File: src/rtl/hazard_ctrl_unit.sv
// Pipeline hazard controller: load-use, redirect and memory-wait sequencing for a 5-stage core.
// state     | meaning
// RUN       | normal issue; arbitrates dmem stall > redirect > load-use > imem stall
// DMEM_WAIT | data access outstanding; whole pipe frozen, taken branches deferred
// IMEM_WAIT | fetch outstanding; NOPs fed into IF/ID, PC held unless a branch redirects
module hazard_ctrl_unit #(
   parameter int CNT_W = 16
) (
   input  logic             clk,
   input  logic             reset_n,
   input  logic [4:0]       id_rs1,
   input  logic [4:0]       id_rs2,
   input  logic             id_uses_rs1,
   input  logic             id_uses_rs2,
   input  logic             ex_mem_read,
   input  logic [4:0]       ex_rd,
   input  logic             branch_taken,
   input  logic             dmem_req,
   input  logic             dmem_ready,
   input  logic             imem_ready,
   output logic             pc_write,
   output logic             if_id_stall,
   output logic             if_id_flush,
   output logic             id_ex_bubble,
   output logic             pipe_hold,
   output logic [CNT_W-1:0] stall_cycles,
   output logic [CNT_W-1:0] flush_events
);

   typedef enum logic [1:0] {
      RUN       = 2'd0,
      DMEM_WAIT = 2'd1,
      IMEM_WAIT = 2'd2
   } state_t;

   localparam logic [CNT_W-1:0] CNT_ONE = {{(CNT_W-1){1'b0}}, 1'b1};
   localparam logic [CNT_W-1:0] CNT_MAX = {CNT_W{1'b1}};

   state_t            state_q, state_d;
   logic              pending_q, pending_d;
   logic [CNT_W-1:0]  stall_cnt_q, stall_cnt_d;
   logic [CNT_W-1:0]  flush_cnt_q, flush_cnt_d;

   logic              load_use;
   logic              dmem_stall;
   logic              redirect;
   logic              pc_write_c;
   logic              if_id_stall_c;
   logic              if_id_flush_c;
   logic              id_ex_bubble_c;
   logic              pipe_hold_c;

   assign load_use = ex_mem_read && (ex_rd != 5'd0) &&
                     ((id_uses_rs1 && (id_rs1 == ex_rd)) ||
                      (id_uses_rs2 && (id_rs2 == ex_rd)));

   assign dmem_stall = dmem_req && !dmem_ready;

   always_comb begin
      state_d        = state_q;
      pending_d      = pending_q;
      pc_write_c     = 1'b1;
      if_id_stall_c  = 1'b0;
      if_id_flush_c  = 1'b0;
      id_ex_bubble_c = 1'b0;
      pipe_hold_c    = 1'b0;
      redirect       = 1'b0;

      case (state_q)
         RUN: begin
            if (dmem_stall) begin
               pc_write_c    = 1'b0;
               if_id_stall_c = 1'b1;
               pipe_hold_c   = 1'b1;
               state_d       = DMEM_WAIT;
               if (branch_taken) pending_d = 1'b1;
            end else if (pending_q || branch_taken) begin
               // a deferred redirect takes precedence; a fresh branch_taken is ignored then
               if_id_flush_c  = 1'b1;
               id_ex_bubble_c = 1'b1;
               redirect       = 1'b1;
               pending_d      = 1'b0;
            end else if (load_use) begin
               pc_write_c     = 1'b0;
               if_id_stall_c  = 1'b1;
               id_ex_bubble_c = 1'b1;
            end else if (!imem_ready) begin
               pc_write_c    = 1'b0;
               if_id_flush_c = 1'b1;
               state_d       = IMEM_WAIT;
            end
         end

         DMEM_WAIT: begin
            pc_write_c    = 1'b0;
            if_id_stall_c = 1'b1;
            pipe_hold_c   = 1'b1;
            if (branch_taken) pending_d = 1'b1;
            if (dmem_ready) state_d = RUN;
         end

         IMEM_WAIT: begin
            if_id_flush_c = 1'b1;
            if (branch_taken) begin
               id_ex_bubble_c = 1'b1;
               redirect       = 1'b1;
            end else begin
               pc_write_c = 1'b0;
               if (imem_ready) state_d = RUN;
            end
         end

         default: begin
            pc_write_c = 1'b0;
            state_d    = RUN;
            pending_d  = 1'b0;
         end
      endcase
   end

   always_comb begin
      stall_cnt_d = stall_cnt_q;
      flush_cnt_d = flush_cnt_q;
      if (!pc_write_c && (stall_cnt_q != CNT_MAX)) stall_cnt_d = stall_cnt_q + CNT_ONE;
      if (redirect && (flush_cnt_q != CNT_MAX))    flush_cnt_d = flush_cnt_q + CNT_ONE;
   end

   always_ff @(posedge clk or negedge reset_n) begin
      if (!reset_n) begin
         state_q     <= RUN;
         pending_q   <= 1'b0;
         stall_cnt_q <= '0;
         flush_cnt_q <= '0;
      end else begin
         state_q     <= state_d;
         pending_q   <= pending_d;
         stall_cnt_q <= stall_cnt_d;
         flush_cnt_q <= flush_cnt_d;
      end
   end

   // while reset is held the pipe is kept quiescent: PC frozen and NOPs/bubbles injected
   assign pc_write     = reset_n ? pc_write_c     : 1'b0;
   assign if_id_stall  = reset_n ? if_id_stall_c  : 1'b1;
   assign if_id_flush  = reset_n ? if_id_flush_c  : 1'b1;
   assign id_ex_bubble = reset_n ? id_ex_bubble_c : 1'b1;
   assign pipe_hold    = reset_n ? pipe_hold_c    : 1'b0;

   assign stall_cycles = stall_cnt_q;
   assign flush_events = flush_cnt_q;

endmodule

File: config.mk
export PLATFORM = ihp-sg13g2
export DESIGN_NAME = hazard_ctrl_unit
export DESIGN_NICKNAME = d
export VERILOG_FILES = /design/src/rtl/hazard_ctrl_unit.sv
export SDC_FILE = /design/constraint.sdc
export NUM_CORES = 1
export LEC_CHECK = 0
export BUFFER_PORTS_ARGS = -buffer_cell sg13g2_buf_2
export CAP_MARGIN = 20
export CORE_MARGIN = 20
export CORE_UTILIZATION = 56
export DETAILED_ROUTE_END_ITERATION = 10
export GPL_TIMING_DRIVEN = 0
export PLACE_DENSITY = 0.87
export REMOVE_ABC_BUFFERS = 1
export SETUP_SLACK_MARGIN = 0.05
export SLEW_MARGIN = 15
export SYNTH_ARGS = -nofsm -noshare
export SYNTH_HDL_FRONTEND = slang
export SYNTH_SLANG_ARGS = --single-unit
export TNS_END_PERCENT = 30
File: constraint.sdc
create_clock -name clk -period 2.6 [get_ports clk]
set_input_delay 0.52 -clock clk [delete_from_list [all_inputs] [get_ports clk]]
set_output_delay 0.52 -clock clk [all_outputs]
set_load 0.01 [all_outputs]
; Word-level counts from Yosys, hierarchy flattened
; Cells that the tools add are included.
[totals]
reg_bits = 35
in_bits = 24
out_inout_bits = 37
word_cells = 75
[classes]
n_addsub = 2
eq_ne = 13
n_mux = 40
bitwise_logic = 1
reduce_logical = 15
[ops]
columns = op, count
row1 = $add 16x1->16 const B, 2
row2 = $ne 16x16->1 const B, 2
row3 = $mux 1, 25
row4 = $mux 2, 7
row5 = $ne 3x3->1 const B, 4
row6 = $pmux 1 s2, 6
row7 = $eq 5x5->1, 2
row8 = $logic_and 1x1->1, 7
row9 = $ne 2x2->1 const B, 3
row10 = $pmux 2 s3, 1
row11 = $reduce_and 6->1, 1
row12 = $reduce_bool 5->1, 1
row13 = $pmux 1 s3, 1
row14 = $eq 2x1->1 const B, 1
row15 = $eq 2x2->1 const B, 1
row16 = $logic_not 1->1, 2
row17 = $logic_not 2->1, 1
row18 = $logic_or 1x1->1, 2
row19 = $reduce_and 2->1, 1
row20 = $not 1->1, 1

; Logic depth before layout (Yosys ltp)
; Gate-level depths: netlist of run 1.
[logic_depth]
ltp_word = 10
depth_mapped = 8
ltp_nobuf = 6

; Worst setup path before layout of run 1
; No wires, ideal clock.
[synth_timing]
path_type = input to output
startpoint = input port dmem_req
endpoint = output port pc_write
arrival_time_ps = 1354
required_ps = 2080
slack_ps = 726
cell_stages = 7
n_path_buf = 2
cell_sequence = nor2b_2 -> a221oi_1 -> or2_2 -> o21ai_1 -> buf_4 -> buf_8 -> nor2_1
[synth_between]
elab_chain_len = 4
[synth_rtl]
columns = item, line_no
row1 = start: declaration, 18  ; input logic dmem_req,
row2 = $logic_and 1x1->1, 57  ; assign dmem_stall = dmem_req && !dmem_ready;
row3 = $mux 1, 71  ; if (dmem_stall) begin
row4 = $pmux 1 s2, 69  ; case (state_q)
row5 = $mux 1, 143  ; assign pc_write = reset_n ? pc_write_c : 1'b0;
row6 = end: declaration, 21  ; output logic pc_write,
; No other way between the ends.

; Worst setup path after layout of run 1
; Ends and elaborated chain as after synthesis.

==> results.json, run 1 <==
{
  "place_ws_ps": 212,
  "synth.top_cells.by_area": "dfrbpq_1 52%, xnor2_1 12%, xor2_1 4.8%",
  "required_ps": 2080,
  "reg2reg_to": "stall_cycles[3]$_DFFE_PN0P_",
  "drcViolationCount": 0,
  "diodes": 0,
  "cp.arrival_ps": 1840,
  "reg2reg_depth": 8,
  "final_hold_viol_count": 0,
  "avgSynthCellArea_um2": 18.4,
  "syn_area_mm2": 0.00330,
  "area_growth_pct": 22.3,
  "intPower_uw": 1140,
  "synth_top_area_cell": "dfrbpq_1",
  "die_h_um": 117,
  "clock-sinks": 35,
  "yosysTopAreaCellShare_pct": 51.9,
  "cts_buffers": 9,
  "drv_fanout": 0,
  "cts_tree": "built",
  "cp_max_fo": 8,
  "clockBufferDepth": 2,
  "fin_ws_ps": 243,
  "vias": 1492,
  "cap_violations": 0,
  "setup_viol": 0,
  "relSlewSlack_pct": 83.9,
  "drtAntennaViolNets": 0,
  "worst_slew_pin_slew_ps": 403,
  "core_mm2": 0.00548,
  "wl_um": 6490,
  "placed_area_mm2": 0.00388,
  "power_switching_uw": 331,
  "drive_gt1_share_pct": 27.9,
  "vias_per_cell": 5.69,
  "end_kind": "output port",
  "die_area_mm2": 0.0136,
  "clkSlewWorstSetupHoldPaths_ps": 40,
  "p_leak_uw": 0.113,
  "status": "complete, no violations",
  "timing.final.crit_period_ps": 2360,
  "overflow": 0,
  "min_period_over_period_pct": 90.6,
  "hold_class": "reg -> reg",
  "synth_seq_cells": 35,
  "whs_path_depth": 1,
  "p_per_area_mw_per_mm2": 363,
  "io_buffers": 60,
  "yosysSeqAreaShare_pct": 51.9,
  "drtPass1Iterations": 4,
  "r2r-start": "state_q[1]$_DFFE_PN0P_",
  "ys_top_cells_by_count": "35 x dfrbpq_1, 27 x xnor2_1, 18 x nand2_1",
  "grt_pass1_vias": 1559,
  "rows": 19,
  "wl_per_cell_um": 24.8,
  "fin_cells": 262,
  "place_inst": 248,
  "track_usage_pct": 6.75,
  "maxSlewViolCount": 0,
  "drtIter0Drc": 68,
  "htreeDepth": 3,
  "critPathKind": "in -> out",
  "post_cts_resized": 0,
  "fmax_mhz": 424,
  "swShare_pct": 22.5,
  "critPathLaunch": "dmem_req",
  "clk-insertion-delay-late_ps": 220,
  "postCtsHoldBufs": 0,
  "syn_inst": 180,
  "hold_path_end": "flush_events[8]$_DFFE_PN0P_",
  "rsz0062_at_grt": "false",
  "critPathLaunchType": "input pin",
  "power_frac_comb_pct": 18.6,
  "synth_flop_cell": "dfrbpq_1",
  "dp_hpwl_um": 5190,
  "gp_congestion": 0.606,
  "start_util_pct": 60.3,
  "hold_ws_ps": 294,
  "io-pin-count": 61,
  "grt_max_degree": 9,
  "ys_types": 29,
  "yosysMostFrequentCell": "dfrbpq_1",
  "antenna_found_initial": 0,
  "grt_pass1_wl_um": 10200,
  "tapCellCount": 0,
  "cts_root_buf": "buf_4",
  "die_w_um": 117,
  "hp-start": "flush_events[8]$_DFFE_PN0P_",
  "max-vdd-ir-drop_mv": 2.83,
  "fin_skew_ps": 3.84,
  "rrSetupSlack_ps": 870,
  "ys.warnings.count": 1,
  "fin_area_mm2": 0.00404,
  "power.share.clock_pct": 17.4,
  "nets": 283,
  "tns_ps": 0,
  "post-cts-setup-buffers": 0,
  "power_frac_seq_pct": 64.1
}
[power groups by stage]
stage	registers (µW)	logic [µW]	clock network, µW
2_1_floorplan	954	125	0
3_3_place_gp	943	261	0
3_5_place_dp	948	276	0
4_1_cts	940	280	261
5_1_grt	951	305	280
6_report	941	273	255
[per-layer routing]
layer   up-vias  global-route usage (%)  routed length [µm]
Metal5        -                       0                   0
Metal4        0                       0                  30
Metal3        8                    10.5                2900
Metal2      676                    17.5                3550
Metal1      808                       -                   -
[through the flow]
stage,total power [µW],util [%]
after floorplan,1080,-
after global placement,1200,69.5
after detailed placement,1220,70.8
after CTS,1480,73.7
after global routing,1540,73.7
final,1470,73.7
[worst max-delay path: stages]
cell and delay, ps:
buf_2 60, nor2b_2 90, a221oi_1 350, or2_2 200
o21ai_1 100, buf_1 170, buf_1 170, nor2_1 70
buf_2 100
[sequential cells by signal, indices dropped and copies added, names as in the netlist]
name / flops
flush_events: 16
stall_cycles: 16
state_q: 2
pending_q: 1
[cells by family after synthesis]
kind of cell	Yosys count	share of synthesized area (%)
flip-flops	35	51.9
XOR/XNOR	38	16.7
AND/OR/NAND/NOR	79	22.9
multiplexers	2	1.10
AO/OA/AOI/OAI	16	4.94
buffers and inverters	10	2.47
[cells in the final DEF, fill, tap and decap left out, types with 2 or more instances in the layout]
| cell type | count |
|---|---|
| buf_2 | 60 |
| dfrbpq_1 | 35 |
| xnor2_1 | 27 |
| nand2_1 | 18 |
| inv_1 | 13 |
| nand3_1 | 12 |
| xor2_1 | 11 |
| buf_1 | 10 |
| o21ai_1 | 9 |
| nor2_1 | 9 |
| nand4_1 | 9 |
| buf_4 | 9 |
| and2_1 | 6 |
| and3_1 | 4 |
| and4_1 | 4 |
| nor3_1 | 3 |
| a21o_1 | 3 |
| nor4_1 | 2 |
| nand2b_1 | 2 |
| or4_1 | 2 |
| a21oi_1 | 2 |
| nand3b_1 | 2 |
| mux2_1 | 2 |
| nor2b_1 | 2 |
[area by class of cell]
type | instances | area (µm²)
clock inverter | 5 | 27.2
inverter | 8 | 43.5
timing repair buffer | 70 | 617
fill | 252 | 1440
clock buffer | 9 | 131
sequential | 35 | 1710
multi-input combinational | 135 | 1510
[worst max-delay path by stage]
stage / end / cells past startpoint
6_report: pc_write / 9
5_1_grt: pc_write / 9
4_1_cts: pc_write / 9
3_5_place_dp: pc_write / 9
3_3_place_gp: pc_write / 7
2_1_floorplan: pc_write / 5
Note: power is estimated with default switching activity, not from simulation.
==> run 2: changes to the inputs <==
--- a/config.mk
+++ b/config.mk
@@ -8,10 +8,10 @@
 export BUFFER_PORTS_ARGS = -buffer_cell sg13g2_buf_2
 export CAP_MARGIN = 20
 export CORE_MARGIN = 20
-export CORE_UTILIZATION = 56
+export CORE_UTILIZATION = 52
 export DETAILED_ROUTE_END_ITERATION = 10
 export GPL_TIMING_DRIVEN = 0
-export PLACE_DENSITY = 0.87
+export PLACE_DENSITY = 0.81
 export REMOVE_ABC_BUFFERS = 1
 export SETUP_SLACK_MARGIN = 0.05
 export SLEW_MARGIN = 15
==> constraint.sdc (replaced) <==
create_clock -name clk -period 2.3 [get_ports clk]
set_input_delay 0.46 -clock clk [delete_from_list [all_inputs] [get_ports clk]]
set_output_delay 0.46 -clock clk [all_outputs]
set_load 0.01 [all_outputs]
==> run 2 against run 1 <==
Net effect: wire length is 3.4% lower; worst hold slack worse by 3.5 ps; clock skew is 1.2 ps higher; clock power is 14% higher; register-to-register slack worse by 130 ps; first-iteration DRC count is 8.8% higher; combinational power is 12% higher; setup slack worse by 11 ps; total power is 13% higher; largest cell class unchanged.
==> results.json, run 2 (same netlist as run 1, synthesis figures left out) <==
{
  "status": "complete, no violations",
  "wl_metal4_um": 23,
  "cp.arrival_ps": 1610,
  "cts_tree": "built",
  "postCtsHoldBufs": 0,
  "vias_per_cell": 5.53,
  "post_cts_resized": 0,
  "area_growth_pct": 22.3,
  "end_kind": "output port",
  "multi_input_area_mm2": 0.00151,
  "cts_root_buf": "buf_4",
  "grt_pass1_wl_um": 9870,
  "tapCellCount": 0,
  "maxSlewViolCount": 0,
  "final_cell_mix": "60 x buf_2, 35 x dfrbpq_1, 27 x xnor2_1, 18 x nand2_1, 13 x inv_1",
  "drtPass1Iterations": 4,
  "metal3_length_um": 3000,
  "clock-sinks": 35,
  "wl_um": 6270,
  "cap_violations": 0,
  "hold_class": "reg -> reg",
  "p_leak_uw": 0.141,
  "p_per_area_mw_per_mm2": 410,
  "drive_gt1_share_pct": 27.9,
  "drtAntennaViolNets": 0,
  "required_ps": 1840,
  "mostFrequentLayoutCell": "buf_2",
  "nets": 283,
  "finalPower_uw": 1660,
  "min_period_over_period_pct": 89.9,
  "rrSetupSlack_ps": 740,
  "die_w_um": 120,
  "rsz0062_at_grt": "false",
  "relSlewSlack_pct": 82.9,
  "drtIter0Drc": 74,
  "drcViolationCount": 0,
  "timing.final.crit_period_ps": 2070,
  "vias": 1449,
  "hp-start": "stall_cycles[3]$_DFFE_PN0P_",
  "whs_path_depth": 1,
  "post-cts-setup-buffers": 0,
  "crit_top_cell": "buf_2",
  "io-pin-count": 61,
  "track_usage_pct": 6.45,
  "clk-insertion-delay-late_ps": 220,
  "dp_hpwl_um": 5080,
  "fmax_mhz": 484,
  "antenna_found_initial": 0,
  "setup_viol": 0,
  "htreeDepth": 3,
  "io_buffers": 60,
  "rows": 20,
  "max-vdd-ir-drop_mv": 7.07,
  "overflow": 0,
  "cp_max_fo": 8,
  "fin_ws_ps": 232,
  "fillers": 302,
  "worst_slew_pin_slew_ps": 430,
  "cts_buffers": 9,
  "clkSlewWorstSetupHoldPaths_ps": 40,
  "reg2reg_to": "stall_cycles[14]$_DFFE_PN0P_",
  "tns_ps": 0,
  "start_util_pct": 55.2,
  "grt_pass1_vias": 1533,
  "critPathLaunchType": "input pin",
  "place_ws_ps": 205,
  "clockBufferDepth": 2,
  "regArea_mm2": 0.00171,
  "grt_max_degree": 9,
  "reg2reg_depth": 7,
  "gp_congestion": 0.565,
  "fin_skew_ps": 5.02,
  "hold_path_end": "stall_cycles[3]$_DFFE_PN0P_",
  "r2r-start": "state_q[1]$_DFFE_PN0P_",
  "drv_fanout": 0,
  "cp_slowest_stage_delay_ps": 370,
  "diodes": 0,
  "die_area_mm2": 0.0143,
  "die_h_um": 120,
  "wl_per_cell_um": 23.9,
  "wl_metal2_um": 3240,
  "crit_slowest_cell": "a221oi_1",
  "final_hold_viol_count": 0,
  "crit_chain": "buf_2 > nor2b_2 > a221oi_1 > or2_2 > o21ai_1 > buf_1 > nor2_1 > buf_2",
  "core_mm2": 0.00599,
  "critPathKind": "in -> out"
}
-- run 2: final cells by class --
cell class	count	area share, %
Clock buffer	9	3.23
Clock inverter	5	0.674
Inverter	8	1.08
Multi-Input combinational cell	135	37.3
Sequential cell	35	42.4
Timing Repair Buffer	70	15.3
-- run 2: per-stage QoR --
stage                     hold slack, ps  instances  util (%)  cell area, µm²
after global routing                 303        262      67.5            4040
after detailed placement             283        248      64.8            3880
final                                290        262      67.5            4040
after global placement               281        238      63.6            3810
after floorplan                      285        178         -            3270
after CTS                            294        262      67.5            4040
-- run 2: report_power, final --
group	switching (µW)	internal, µW
Combinational	148	156
Sequential	82.0	980
Clock	142	150
-- run 2: per-layer routing --
layer	share of wire (%)	up-vias	track usage [%]
Metal1	-	809	-
Metal2	52	630	15.7
Metal3	48	10	10.8
Metal4	0.37	0	0
Metal5	0	-	0
-- run 2: worst max-delay path by stage --
stage	endpoint	slack, ps	cells after the start	startpoint
2_1_floorplan	pc_write	430	5	dmem_req
3_3_place_gp	pc_write	8	7	dmem_req
3_5_place_dp	pc_write	210	8	dmem_req
4_1_cts	pc_write	210	8	dmem_req
5_1_grt	pc_write	60	7	state_q[1]$_DFFE_PN0P_
6_report	pc_write	230	8	dmem_req
-- run 2: critical path: cells and delay by family --
family	cells	cell delay [ps]
and+or+nand+nor	3	370
buffers and inverters	3	320
AOI/OAI and AO/OA	2	460
==> run 3: changes to the inputs <==
--- a/config.mk
+++ b/config.mk
@@ -12,6 +12,7 @@
 export DETAILED_ROUTE_END_ITERATION = 10
 export GPL_TIMING_DRIVEN = 0
 export PLACE_DENSITY = 0.81
+export RECOVER_POWER = 50
 export REMOVE_ABC_BUFFERS = 1
 export SETUP_SLACK_MARGIN = 0.05
 export SLEW_MARGIN = 15
==> run 3 against run 2 <==
Net effect: register-to-register slack is essentially flat; fmax down 0.35%; utilization shrank 0.58 points; sequential power is essentially flat; wire length shrank 0.62%; cell count did not move; setup slack worse by 7.4 ps; total power shrank 0.77%; clock power hardly changed; die area did not move; critical path depth unchanged; critical path type unchanged; critical endpoint unchanged; largest cell class unchanged.
==> results.json, run 3 (same netlist as run 1, synthesis figures left out) <==
{
  "status": "complete, no violations",
  "setup_viol": 0,
  "grt_pass1_vias": 1533,
  "crit_slowest_cell": "a221oi_1",
  "overflow": 0,
  "timing.final.crit_period_ps": 2070,
  "drtAntennaViolNets": 0,
  "grt_pass1_wl_um": 9870,
  "cts_root_buf": "buf_4",
  "core_mm2": 0.00599,
  "r2r-start": "state_q[1]$_DFFE_PN0P_",
  "min_period_over_period_pct": 90.2,
  "rows": 20,
  "max-vdd-ir-drop_mv": 6.18,
  "start_util_pct": 55.2,
  "p_per_area_mw_per_mm2": 411,
  "metal3_length_um": 3000,
  "die_h_um": 120,
  "post_cts_resized": 0,
  "clock-sinks": 35,
  "wl_metal4_um": 23,
  "die_area_mm2": 0.0143,
  "rsz0062_at_grt": "false",
  "gp_congestion": 0.565,
  "final_hold_viol_count": 0,
  "nets": 283,
  "drive_gt1_share_pct": 21.0,
  "fin_skew_ps": 6.00,
  "cp.arrival_ps": 1610,
  "rrSetupSlack_ps": 750,
  "mostFrequentLayoutCell": "buf_2",
  "vias_per_cell": 5.54,
  "diodes": 0,
  "clockBufferDepth": 2,
  "cp_max_fo": 8,
  "track_usage_pct": 6.45,
  "postCtsHoldBufs": 0,
  "final_cell_mix": "43 x buf_2, 35 x dfrbpq_1, 27 x xnor2_1, 27 x buf_1, 18 x nand2_1",
  "post-cts-setup-buffers": 0,
  "io-pin-count": 61,
  "cap_violations": 0,
  "p_leak_uw": 0.141,
  "wl_um": 6230,
  "fmax_mhz": 482,
  "wl_metal2_um": 3200,
  "tapCellCount": 0,
  "crit_buf_inv": 3,
  "whs_path_depth": 1,
  "critPathLaunchType": "input pin",
  "crit_top_cell": "buf_2",
  "drcViolationCount": 0,
  "vias": 1451,
  "reg2reg_depth": 7,
  "area_growth_pct": 21.3,
  "end_kind": "output port",
  "grt_max_degree": 9,
  "die_w_um": 120,
  "clkSlewWorstSetupHoldPaths_ps": 40,
  "cts_buffers": 9,
  "cp_slowest_stage_delay_ps": 380,
  "wl_per_cell_um": 23.8,
  "finalPower_uw": 1650,
  "drv_fanout": 0,
  "crit_family": "compound AO/OA/AOI/OAI gates",
  "drtIter0Drc": 67,
  "cts_tree": "built",
  "worst_slew_pin_slew_ps": 430,
  "required_ps": 1840,
  "crit_chain": "buf_2 > nor2b_1 > a221oi_1 > or2_2 > o21ai_1 > buf_1 > nor2_1 > buf_2",
  "io_buffers": 60,
  "relSlewSlack_pct": 82.9,
  "antenna_found_initial": 0,
  "tns_ps": 0,
  "htreeDepth": 3,
  "maxSlewViolCount": 0,
  "hold_class": "reg -> reg",
  "reg2reg_to": "stall_cycles[14]$_DFFE_PN0P_",
  "critPathKind": "in -> out",
  "clk-insertion-delay-late_ps": 220,
  "drtPass1Iterations": 4,
  "final_util_pct": 66.9,
  "dp_hpwl_um": 5080,
  "hp-start": "stall_cycles[8]$_DFFE_PN0P_",
  "hold_path_end": "stall_cycles[8]$_DFFE_PN0P_"
}
==> run 3: worst max path at each step <==
stage                                 from       end  slack, ps  cells past startpoint
floorplan                         dmem_req  pc_write        430                      5
global placement                  dmem_req  pc_write          8                      7
detailed placement                dmem_req  pc_write        210                      8
CTS                               dmem_req  pc_write        210                      8
global route        state_q[1]$_DFFE_PN0P_  pc_write         60                      7
finish                            dmem_req  pc_write        230                      8
==> run 3: where the power goes <==
group	internal (µW)	total (µW)	switching (µW)
combinational	146	292	147
sequential	980	1060	80.9
clock	150	292	142
==> run 3: layer usage <==
layer | GRT usage (%) | share of wire [%]
Metal5 | 0 | 0
Metal4 | 0 | 0.37
Metal3 | 10.8 | 48
Metal2 | 15.7 | 51
==> run 3: final cells by class <==
cell class / count / area (µm²)
inverters: 8 / 43.5
flip-flops and latches: 35 / 1710
multi-input cells: 135 / 1500
clock buffers: 9 / 131
clock inverters: 5 / 27.2
fillers: 311 / 1980
repair buffers: 70 / 586
==> run 3: per-stage QoR <==
step / worst slack (ps) / instance area, µm² / instances / hold slack, ps
after global placement: 7.61 / 3810 / 238 / 281
after global routing: 62.8 / 4010 / 262 / 302
after CTS: 212 / 4040 / 262 / 294
after detailed placement: 205 / 3880 / 248 / 283
after floorplan: 427 / 3270 / 178 / 285
final: 225 / 4010 / 262 / 291
